--- src/rtl/tile_row_collector.sv ---
// rtl/tile_row_collector.sv - ping-pong band buffer turning result tiles into a row-major stream
module tile_row_collector #(
    parameter int WIDTH          = 16,
    parameter int BLOCK_SIZE     = 2,
    parameter int CHUNK_SIZE     = 4,
    parameter int ROW_SIZE_MAT_C = 3,
    parameter int COL_SIZE_MAT_C = 3
) (
    input  logic                          clk,
    input  logic                          rst_n,
    input  logic                          tile_valid,
    output logic                          tile_ready,
    input  logic [WIDTH*CHUNK_SIZE-1:0]   tile_data,
    output logic                          m_valid,
    input  logic                          m_ready,
    output logic [WIDTH*BLOCK_SIZE-1:0]   m_data,
    output logic                          m_last,
    output logic                          done,
    output logic                          overflow
);

    localparam int TW  = WIDTH * CHUNK_SIZE;
    localparam int RW  = WIDTH * BLOCK_SIZE;
    localparam int CW  = (COL_SIZE_MAT_C > 1) ? $clog2(COL_SIZE_MAT_C) : 1;
    localparam int RBW = (BLOCK_SIZE > 1) ? $clog2(BLOCK_SIZE) : 1;
    localparam int BW  = (ROW_SIZE_MAT_C > 1) ? $clog2(ROW_SIZE_MAT_C) : 1;

    localparam logic [CW-1:0]  COL_LAST  = CW'(COL_SIZE_MAT_C - 1);
    localparam logic [RBW-1:0] ROW_LAST  = RBW'(BLOCK_SIZE - 1);
    localparam logic [BW-1:0]  BAND_LAST = BW'(ROW_SIZE_MAT_C - 1);

    typedef enum logic {IDLE, STREAM} state_t;

    state_t          state, state_next;
    logic [TW-1:0]   tile_buf [2][COL_SIZE_MAT_C];
    logic [1:0]      full;
    logic            wr_bank, rd_bank;
    logic [CW-1:0]   tile_col, beat_c;
    logic [RBW-1:0]  beat_r;
    logic [BW-1:0]   band;
    logic            accept, beat_hs, last_beat;

    assign tile_ready = !full[wr_bank];
    assign accept     = tile_valid && tile_ready;
    assign last_beat  = (beat_r == ROW_LAST) && (beat_c == COL_LAST);

    // Presenting in IDLE as soon as the bank fills gives first m_valid one cycle after the completing tile.
    always_comb begin
        state_next = state;
        m_valid    = 1'b0;
        m_data     = '0;
        m_last     = 1'b0;
        beat_hs    = 1'b0;
        case (state)
            IDLE: begin
                if (full[rd_bank]) begin
                    m_valid    = 1'b1;
                    state_next = STREAM;
                end
            end
            STREAM: m_valid = 1'b1;
            default: state_next = IDLE;
        endcase
        if (m_valid) begin
            m_data  = tile_buf[rd_bank][beat_c][beat_r*RW +: RW];
            m_last  = last_beat;
            beat_hs = m_ready;
            if (beat_hs && last_beat)
                state_next = full[~rd_bank] ? STREAM : IDLE;
        end
    end

    always_ff @(posedge clk) begin
        if (!rst_n) begin
            state    <= IDLE;
            full     <= '0;
            wr_bank  <= 1'b0;
            rd_bank  <= 1'b0;
            tile_col <= '0;
            beat_r   <= '0;
            beat_c   <= '0;
            band     <= '0;
            done     <= 1'b0;
            overflow <= 1'b0;
        end else begin
            state <= state_next;
            done  <= 1'b0;
            if (tile_valid && !tile_ready)
                overflow <= 1'b1;
            if (accept) begin
                if (tile_col == COL_LAST) begin
                    tile_col      <= '0;
                    full[wr_bank] <= 1'b1;
                    wr_bank       <= ~wr_bank;
                end else begin
                    tile_col <= tile_col + 1'b1;
                end
            end
            if (beat_hs) begin
                if (beat_c == COL_LAST) begin
                    beat_c <= '0;
                    beat_r <= (beat_r == ROW_LAST) ? '0 : beat_r + 1'b1;
                end else begin
                    beat_c <= beat_c + 1'b1;
                end
                // Capture only ever targets the other bank here, so set and clear never collide.
                if (last_beat) begin
                    full[rd_bank] <= 1'b0;
                    rd_bank       <= ~rd_bank;
                    if (band == BAND_LAST) begin
                        band <= '0;
                        done <= 1'b1;
                    end else begin
                        band <= band + 1'b1;
                    end
                end
            end
        end
    end

    always_ff @(posedge clk) begin
        if (accept)
            tile_buf[wr_bank][tile_col] <= tile_data;
    end

endmodule

--- config.mk ---
export PLATFORM = ihp-sg13g2
export DESIGN_NAME = tile_row_collector
export DESIGN_NICKNAME = d
export VERILOG_FILES = /design/src/rtl/tile_row_collector.sv
export SDC_FILE = /design/constraint.sdc
export NUM_CORES = 1
export LEC_CHECK = 0
export ABC_CLOCK_PERIOD_IN_PS = 1250
export BUFFER_PORTS_ARGS = -buffer_cell sg13g2_buf_2
export CAP_MARGIN = 10
export CORE_ASPECT_RATIO = 1.75
export CORE_UTILIZATION = 52
export DETAILED_ROUTE_END_ITERATION = 6
export PLACE_DENSITY = 0.72
export RECOVER_POWER = 50
export SLEW_MARGIN = 20
export SYNTH_ARGS = -nofsm -noshare
export SYNTH_HDL_FRONTEND = slang
export SYNTH_SLANG_ARGS = --single-unit
--- constraint.sdc ---
create_clock -name clk -period 1.25 [get_ports clk]
set_input_delay 0.0625 -clock clk [delete_from_list [all_inputs] [get_ports clk]]
set_output_delay 0.0625 -clock clk [all_outputs]
set_load 0.1 [all_outputs]
# Word level (Yosys, flattened, before mapping)
# Memories as Yosys holds them, arrays and structs flattened. A register that Yosys moved wholly into a read port is not among the register bits.
# Index checks and enable logic that the tools add are counted.
# totals
ramBits,384
out_inout_bits,37
register_bits,14
mem_count,1
in_bits,68
elab_cells,85
# op_classes
n_eq_ne,3
reduce_logical,12
magnitude_cmp,8
n_addsub,4
muxes,38
shift,1
bitwise_logic,8
# memory_table
memory,words,word_bits,read_ports,rd_clocked_by_memory_dff,write_ports,line,text
tile_buf,2,192,1,1,1,35,logic [TW-1:0] tile_buf [2][COL_SIZE_MAT_C];
# op_table
op,n
192-bit 2-to-1 mux,1
64-bit 2-to-1 mux,3
64-bit binary-select mux with 2-bit select,1
64-bit demux with 2-bit select,1
64-bit by 7-bit variable part select with 32-bit output,1
32-bit 2-to-1 mux,1
1-bit 2-to-1 mux,20
2-bit 2-to-1 mux,8
1-bit logical AND,7
"2-bit by 1-bit adder with 2-bit output, second input constant",3
"2-bit == test, second input constant",3
"3-bit >= comparator, second input constant",2
"1-bit by 2-bit < comparator with 1-bit output, second input constant",3
2-bit NOT with 3-bit output,2
2-bit AND reduction,3
"3-bit by 1-bit < comparator with 1-bit output, second input constant",1
1-bit NOT,3
3-bit AND reduction,1
2-bit AND,1
1-bit demux with 1-bit select,2
"1-bit >= comparator, second input constant",2
2-bit NOT,1
2-bit bitwise OR,1
1-bit one-hot mux with 2 select lines,1
2 further kinds,2

# Longest topological paths before layout
# Gate-level depths: netlist of run 1.
# depth
ltp_word,11
mapped_depth,8
depth_no_buf,5

# Least setup slack after synthesis of run 1
# No wires, ideal clock.
# synth_timing
path_kind,register to output
start,register rd_bank
end,output m_data[16]
path_buffers,3
arrival_ps,1998
stages_incl_launch_ff,8
slack_ps,-810
path_cell_list,dfrbpq_1 buf_8 mux2_2 nor2_2 buf_8 a21o_1 buf_8 nor4_1
# synth_between
elab_chain_cells,5
# synth_rtl
element,line,text
"start, declared",37,"logic wr_bank, rd_bank;"
"start signal, assigned",109,rd_bank <= ~rd_bank;
1-bit 2-to-1 mux (not written as such) (2 in series),56,if (full[rd_bank]) begin
1-bit 2-to-1 mux,56,
1-bit one-hot mux with 2 select lines,54,case (state)
32-bit 2-to-1 mux,64,if (m_valid) begin
"end, declared",16,"output logic [WIDTH*BLOCK_SIZE-1:0] m_data,"
# Every way passes these cells. The select of a mux whose other input is x is not followed.

==> flow_metrics.py, run 1 <==
metrics = {
    "detailed_routing": {
        "metal3WireLength_um": 25700,
        "route.detailed.vias_per_inst": 5.80,
        "drt.antenna.violating_nets": 0,
        "drt-pass1-iter-count": 4,
        "routed_wire_length_per_instance_um": 31.7,
        "drt_first_iter_violations": 478,
        "routed_wirelength_um": 64400,
        "drc_errors": 0,
        "via_count": 11800,
        "routed_wl_metal4_um": 949,
        "detail_route.wirelength.metal2_um": 37800,
    },
    "sta": {
        "timing.final.ws_setup_ns": -0.310,
        "rsz0062_at_grt": "true",
        "max_clock_freq_mhz": 641,
        "timing.max_slew.rel_slack": 0.829,
        "tightest_slew_ns": 0.428,
        "layout_worst_path_cycle_share": 1.25,
        "drv_fanout": 0,
        "finalSetupTns_ns": -17.59,
        "finClkSkew_ns": 0.00841,
        "report.final.slew_viol_count": 0,
        "period_minus_slack_ns": 1.56,
        "finalHoldWorstSlack_ns": 0.0258,
        "final_count_of_hold_timing_violations": 0,
        "report.final.setup_viol": 227,
    },
    "clock_network": {
        "worst_setup_hold_path_clk_slew_ns": 0.02,
        "tritoncts": "done",
        "clk_path_buf_depth": 3,
        "worstSkewPairLatency_ns": 0.28,
        "cts.htree.levels": 3,
        "numClockSinks": 399,
        "cts_root_buffer": "sg13g2_buf_16",
        "total_clock_buffers_created_by_cts": 59,
    },
    "critical_path": {
        "cp_top_family": "buffers and inverters",
        "critical_path_class": "flop to output port",
        "timing.critical_path.mode_cell": "sg13g2_buf_16",
        "critical_path.reg2reg.startpoint": "full[0]$_SDFF_PN0_",
        "cp_max_fo": 8,
        "timing.critical_path.cells": "buf_16, buf_16, buf_16, mux2_1, o21ai_1, nor4_2, buf_16",
        "critPathArrivalTime_ns": 1.50,
        "start_kind": "flop",
        "critPathBufInv": 4,
        "worst_path_largest_cell_delay_ns": 0.30,
        "critPathRequiredTime_ns": 1.19,
        "endpoint_kind": "output port",
        "critical-path-slowest-cell": "sg13g2_nor4_2",
    },
    "synth": {
        "synthDistinctLibCells": 33,
        "post-synth-top-area-fraction": 0.564,
        "synthMostInstantiatedCell": "sg13g2_mux2_1",
        "synthesis.area_per_instance_um2": 25.8,
        "synth_ff_type": "sg13g2_dfrbpq_1",
        "synthCells": 1345,
        "synth-seq-cells": 399,
        "synth_top_cells_by_count": "sg13g2_mux2_1 (418), sg13g2_dfrbpq_1 (399), sg13g2_buf_1 (84)",
        "synth_area_leaders": "sg13g2_dfrbpq_1 (56%), sg13g2_mux2_1 (22%), sg13g2_mux4_1 (6.9%), sg13g2_buf_8 (2.1%), sg13g2_nor4_2 (1.8%)",
        "synth_seq_area_share": 0.564,
        "yosysTopAreaCell": "sg13g2_dfrbpq_1",
        "synth.cell_area_mm2": 0.0347,
        "synth_warnings": 1,
    },
    "die": {
        "tapCellCount": 0,
        "design.core.area_mm2": 0.0663,
        "fp.dieArea_mm2": 0.0867,
        "placementRows": 90,
        "die_height_um": 377,
        "die_width_um": 230,
        "num_io_pins": 105,
        "floorplan.initialDensity": 0.523,
    },
    "outcome": {
        "violations_in_the_final_reports": "negative setup slack",
        "outcome": "complete, but fails checks",
    },
    "grt": {
        "overflow": 0,
        "antenna_found_initial": 0,
        "grt.total_usage": 0.0975,
        "first_global_vias": 12900,
        "grt_max_degree": 9,
        "wire_length_of_the_first_global_routing_pass_um": 97700,
    },
    "pwr": {
        "combinationalPowerShare": 0.108,
        "pwr_density_cell_mw_per_mm2": 828,
        "clock_power_share": 0.304,
        "power.net_switching_mw": 6.24,
        "seq_power_share": 0.588,
        "switching_share": 0.167,
        "total_leakage_power_nw": 1770,
        "power.internal_mw": 31.1,
        "vdd_drop_max_v": 0.0169,
    },
    "min_path": {
        "hold_path_startpoint": "tile_data[52]",
        "hold_path.class": "primary input to flop",
    },
    "finish": {
        "antennaDiodeCount": 0,
        "nFillCells": 2703,
        "layout-drive-gt1-share": 0.188,
        "syn2layout_area_growth_pct": 30.1,
        "fin_util": 0.681,
        "nets": 2097,
    },
    "job": {
        "drv_cap": 0,
    },
    "placement": {
        "hpwl_um": 47900,
        "place.gp.congestion": 0.484,
        "placement.io_buffers": 104,
    },
}
-- state kept, by name (all words and copies together), names as in the netlist, 2 cells and up, named ones only --
register  cells
tile_col      2
band          2
tile_buf    384
beat_c        2
full          2
-- area by class of cell --
cell class	count	area (um2)	share of cell area
clock buffers	65	2950	0.0653
flip-flops and latches	399	19600	0.433
multi-input cells	776	13000	0.287
repair buffers	385	6690	0.148
inverters	9	59.9	0.00133
clock inverters	1	5.44	0.000121
tie cells	399	2900	0.0642
-- stage by stage --
stage          setup slack, ns  cells  area (um2)  power [mW]
2_1_floorplan           -0.394   1743       37600        24.7
3_3_place_gp           -0.0284   1876       40400        25.7
3_5_place_dp           -0.0424   1876       40400        25.9
4_1_cts                 -0.324   2015       44900        37.4
5_1_grt                 -0.411   2034       45100        38.4
6_report                -0.310   2034       45100        37.3
-- placed cells by master, fill, tap and decap left out, types with 3 or more instances in the layout --
cell type	instances
sg13g2_a21oi_1	14
sg13g2_and2_1	3
sg13g2_buf_1	68
sg13g2_buf_16	116
sg13g2_buf_2	117
sg13g2_buf_4	32
sg13g2_buf_8	62
sg13g2_dfrbpq_1	394
sg13g2_dfrbpq_2	5
sg13g2_dlygate4sd3_1	55
sg13g2_inv_1	6
sg13g2_inv_2	3
sg13g2_mux2_1	418
sg13g2_mux4_1	63
sg13g2_nand2_1	42
sg13g2_nand2b_1	37
sg13g2_nand3_1	38
sg13g2_nor2_1	58
sg13g2_nor2_2	9
sg13g2_nor3_2	3
sg13g2_nor4_2	30
sg13g2_o21ai_1	40
sg13g2_or4_1	3
sg13g2_tiehi	399
-- path summary, 6_finish.rpt --
path | end | slack (ns) | depth (start not counted)
setup / recovery | m_data[30] | -0.31 | 7
hold / removal | tile_buf[0][116]$_DFFE_PP_ | 0.03 | 2
setup reg to reg | tile_buf[0][31]$_DFFE_PP_ | -0.19 | 7
hold reg to reg | overflow$_SDFFE_PN0P_ | 0.29 | 2
-- worst reg2reg max path: stages, from the launching register on --
cell and delay, ns:
sg13g2_dfrbpq_1 0.18, sg13g2_buf_1 0.11, sg13g2_buf_4 0.12, sg13g2_or4_1 0.11
sg13g2_buf_1 0.28, sg13g2_buf_4 0.24, sg13g2_buf_1 0.11, sg13g2_mux2_1 0.17
-- repair_timing --
action / 4_1_cts / 5_1_grt
pin swaps: 29 / 20
gates resized for setup: 62 / 47
setup buffers: 20 / 19
setup endpoints to repair: 69 / 171
hold buffers: 54 / 1
hold endpoints to repair: 229 / 3
-- metal layers --
metal   vias up  GRT usage  share of wire
Metal3      153      0.143           0.40
Metal5        -          0              0
Metal1     6176          -              -
Metal2     5469      0.257           0.59
Metal4        0   0.000292          0.015
-- logic make-up after synthesis --
| kind of cell | count (synthesis) | synth area share |
|---|---|---|
| multiplexers | 482 | 0.288 |
| buffers and inverters | 169 | 0.0637 |
| flip-flops | 399 | 0.564 |
| AND/OR/NAND/NOR | 237 | 0.0688 |
| AO/OA/AOI/OAI | 57 | 0.0153 |
| other | 1 | 0.000209 |
-- power groups by stage --
stage	logic [mW]	clock network [mW]	registers (mW)
after floorplan	3.05	0	21.7
after global placement	3.69	0	22.0
after detailed placement	3.77	0	22.1
after CTS	3.98	11.4	22.0
after global routing	4.36	11.8	22.2
final	4.04	11.3	22.0
Note: power is estimated with default switching activity, not from simulation.
==> run 2, diff against run 1 <==
--- a/config.mk
+++ b/config.mk
@@ -9,9 +9,9 @@
 export BUFFER_PORTS_ARGS = -buffer_cell sg13g2_buf_2
 export CAP_MARGIN = 10
 export CORE_ASPECT_RATIO = 1.75
-export CORE_UTILIZATION = 52
+export CORE_UTILIZATION = 50
 export DETAILED_ROUTE_END_ITERATION = 6
-export PLACE_DENSITY = 0.72
+export PLACE_DENSITY = 0.7
 export RECOVER_POWER = 50
 export SLEW_MARGIN = 20
 export SYNTH_ARGS = -nofsm -noshare
==> run 2 against run 1 <==
The flow still finishes with violations (negative setup slack). Worst setup slack improved by 0.045 ns. Flip-flop and latch count unchanged. Clock power about the same. Count of clock-buffer cells in the layout is the same. Final cell count down 0.88%. Power is essentially flat.
==> flow_metrics.py, run 2 (synthesis results as in run 1) <==
metrics = {
    "outcome": {
        "outcome": "complete, but fails checks",
        "violations_in_the_final_reports": "negative setup slack",
    },
    "pwr": {
        "power.net_switching_mw": 6.26,
        "pwr_density_cell_mw_per_mm2": 833,
        "vdd_drop_max_v": 0.0144,
        "combinationalPowerShare": 0.107,
        "total_leakage_power_nw": 1890,
        "seq_power_share": 0.588,
        "power.internal_mw": 31.1,
        "switching_share": 0.168,
        "clock_power_share": 0.305,
    },
    "sta": {
        "drv_fanout": 0,
        "timing.max_slew.rel_slack": 0.830,
        "period_minus_slack_ns": 1.51,
        "max_clock_freq_mhz": 660,
        "rsz0062_at_grt": "true",
        "tightest_slew_ns": 0.426,
        "layout_worst_path_cycle_share": 1.21,
        "report.final.slew_viol_count": 0,
        "final_count_of_hold_timing_violations": 0,
        "finClkSkew_ns": 0.00972,
        "report.final.setup_viol": 104,
        "timing.final.ws_setup_ns": -0.265,
    },
    "clock_network": {
        "cts.htree.levels": 3,
        "numClockSinks": 399,
        "worst_setup_hold_path_clk_slew_ns": 0.03,
        "cts_root_buffer": "sg13g2_buf_16",
        "clk_path_buf_depth": 3,
        "worstSkewPairLatency_ns": 0.29,
        "total_clock_buffers_created_by_cts": 59,
        "tritoncts": "done",
    },
    "placement": {
        "hpwl_um": 48200,
        "place.gp.congestion": 0.472,
        "place_ws_ns": -0.0840,
        "placement.io_buffers": 104,
        "place_area_mm2": 0.0403,
    },
    "critical_path": {
        "critical-path-slowest-cell": "sg13g2_nor4_2",
        "r2r-end": "tile_buf[1][114]$_DFFE_PP_",
        "timing.critical_path.mode_cell": "sg13g2_buf_16",
        "r2r_slack_ns": -0.16,
        "timing.critical_path.cells": "buf_8, buf_16, buf_16, mux4_1, nor2_2, nor4_2, buf_8, buf_16",
        "worst_path_largest_cell_delay_ns": 0.24,
        "critical_path_class": "flop to output port",
        "critPathArrivalTime_ns": 1.45,
        "endpoint_kind": "output port",
        "cp_max_fo": 8,
        "critical_path.reg2reg.startpoint": "tile_col[0]$_SDFFE_PN0P_",
        "reg2regPathDepth": 6,
        "critPathRequiredTime_ns": 1.19,
        "start_kind": "flop",
    },
    "min_path": {
        "hold_path_startpoint": "tile_data[25]",
        "worst_hold_path.num_cells": 2,
        "hold_path.class": "primary input to flop",
        "whs_endpoint": "tile_buf[0][89]$_DFFE_PP_",
    },
    "die": {
        "design.core.area_mm2": 0.0684,
        "floorplan.initialDensity": 0.507,
        "num_io_pins": 105,
        "tapCellCount": 0,
        "fp.dieArea_mm2": 0.0898,
        "die_height_um": 383,
        "placementRows": 91,
        "die_width_um": 234,
    },
    "finish": {
        "largest_register_ffs": 384,
        "antennaDiodeCount": 0,
        "seqCellArea_mm2": 0.0196,
        "syn2layout_area_growth_pct": 29.2,
        "final_design_area_no_fill_mm2": 0.0448,
        "nets": 2079,
        "layout-drive-gt1-share": 0.188,
        "layout.cells.most_common": "sg13g2_mux2_1",
        "fin_util": 0.656,
        "nFillCells": 2984,
        "multiInputGateArea_mm2": 0.0130,
        "mostFrequentLayoutCells": "sg13g2_mux2_1 (418), sg13g2_tiehi (399), sg13g2_dfrbpq_1 (392)",
        "top_register": "tile_buf",
    },
    "detailed_routing": {
        "routed_wirelength_um": 64200,
        "metal3WireLength_um": 26200,
        "via_count": 11600,
        "drt_first_iter_violations": 468,
        "drt.antenna.violating_nets": 0,
        "detail_route.wirelength.metal2_um": 37000,
        "routed_wl_metal4_um": 974,
        "routed_wire_length_per_instance_um": 31.8,
        "drc_errors": 0,
        "drt-pass1-iter-count": 4,
        "route.detailed.vias_per_inst": 5.78,
    },
    "grt": {
        "wire_length_of_the_first_global_routing_pass_um": 96800,
        "overflow": 0,
        "grt_max_degree": 9,
        "grt.total_usage": 0.0934,
        "first_global_vias": 12900,
        "antenna_found_initial": 0,
    },
    "job": {
        "drv_cap": 0,
    },
}
## run 2: stage by stage
| step | power (mW) | setup TNS, ns | std cells | hold WS (ns) |
|---|---|---|---|---|
| global placement | 25.7 | -1.53 | 1871 | 0.264 |
| detailed placement | 25.9 | -2.02 | 1871 | 0.262 |
| CTS | 37.4 | -8.62 | 1998 | 0.000405 |
| global route | 38.4 | -36.98 | 2016 | 0.000990 |
| floorplan | 24.7 | -9.60 | 1743 | 0.172 |
| finish | 37.3 | -13.22 | 2016 | 0.0334 |
## run 2: timing repair
action | 4_1_cts | 5_1_grt
hold endpoints to repair | 235 | 0
resized for setup | 40 | 51
endpoints found under the setup margin | 95 | 255
hold buffers | 52 | 0
setup buffers | 10 | 18
pin swaps | 20 | 19
## run 2: layer usage
layer	up-vias	part of all wire	track usage
Metal4	4	0.015	0.00114
Metal3	158	0.41	0.140
Metal2	5355	0.58	0.242
Metal5	-	0.00031	0
Metal1	6128	-	-
## run 2: power groups by stage
stage	Clock [mW]	Sequential, mW	Combinational [mW]
after floorplan	0	21.7	3.05
after global placement	0	22.0	3.70
after detailed placement	0	22.1	3.77
after CTS	11.4	22.0	3.96
after global routing	11.9	22.2	4.31
final	11.4	22.0	3.98
## run 2: worst max path at each step
stage | start | endpoint | slack (ns) | depth (start not counted)
2_1_floorplan | rd_bank$_SDFFE_PN0P_ | m_data[23] | -0.39 | 8
3_3_place_gp | beat_c[0]$_SDFFE_PN0P_ | m_data[31] | -0.07 | 7
3_5_place_dp | beat_c[0]$_SDFFE_PN0P_ | m_data[31] | -0.08 | 7
4_1_cts | flop | m_data[7] | -0.31 | 8
5_1_grt | flop | m_data[20] | -0.38 | 8
6_report | flop | m_data[7] | -0.26 | 8
## run 2: critical path: cells and delay by family, from the launching register on
family | cells | cell delay (ns)
buffers and inverters | 5 | 0.48
AND/OR/NAND/NOR | 2 | 0.28
flip-flops | 1 | 0.19
multiplexers | 1 | 0.21
## run 2: cell type report
cell class	instances	area share
tie	399	0.0646
multi-input combinational	776	0.289
timing repair buffer	367	0.143
inverter	9	0.00117
sequential	399	0.436
clock buffer	65	0.0658
clock inverter	1	0.000121
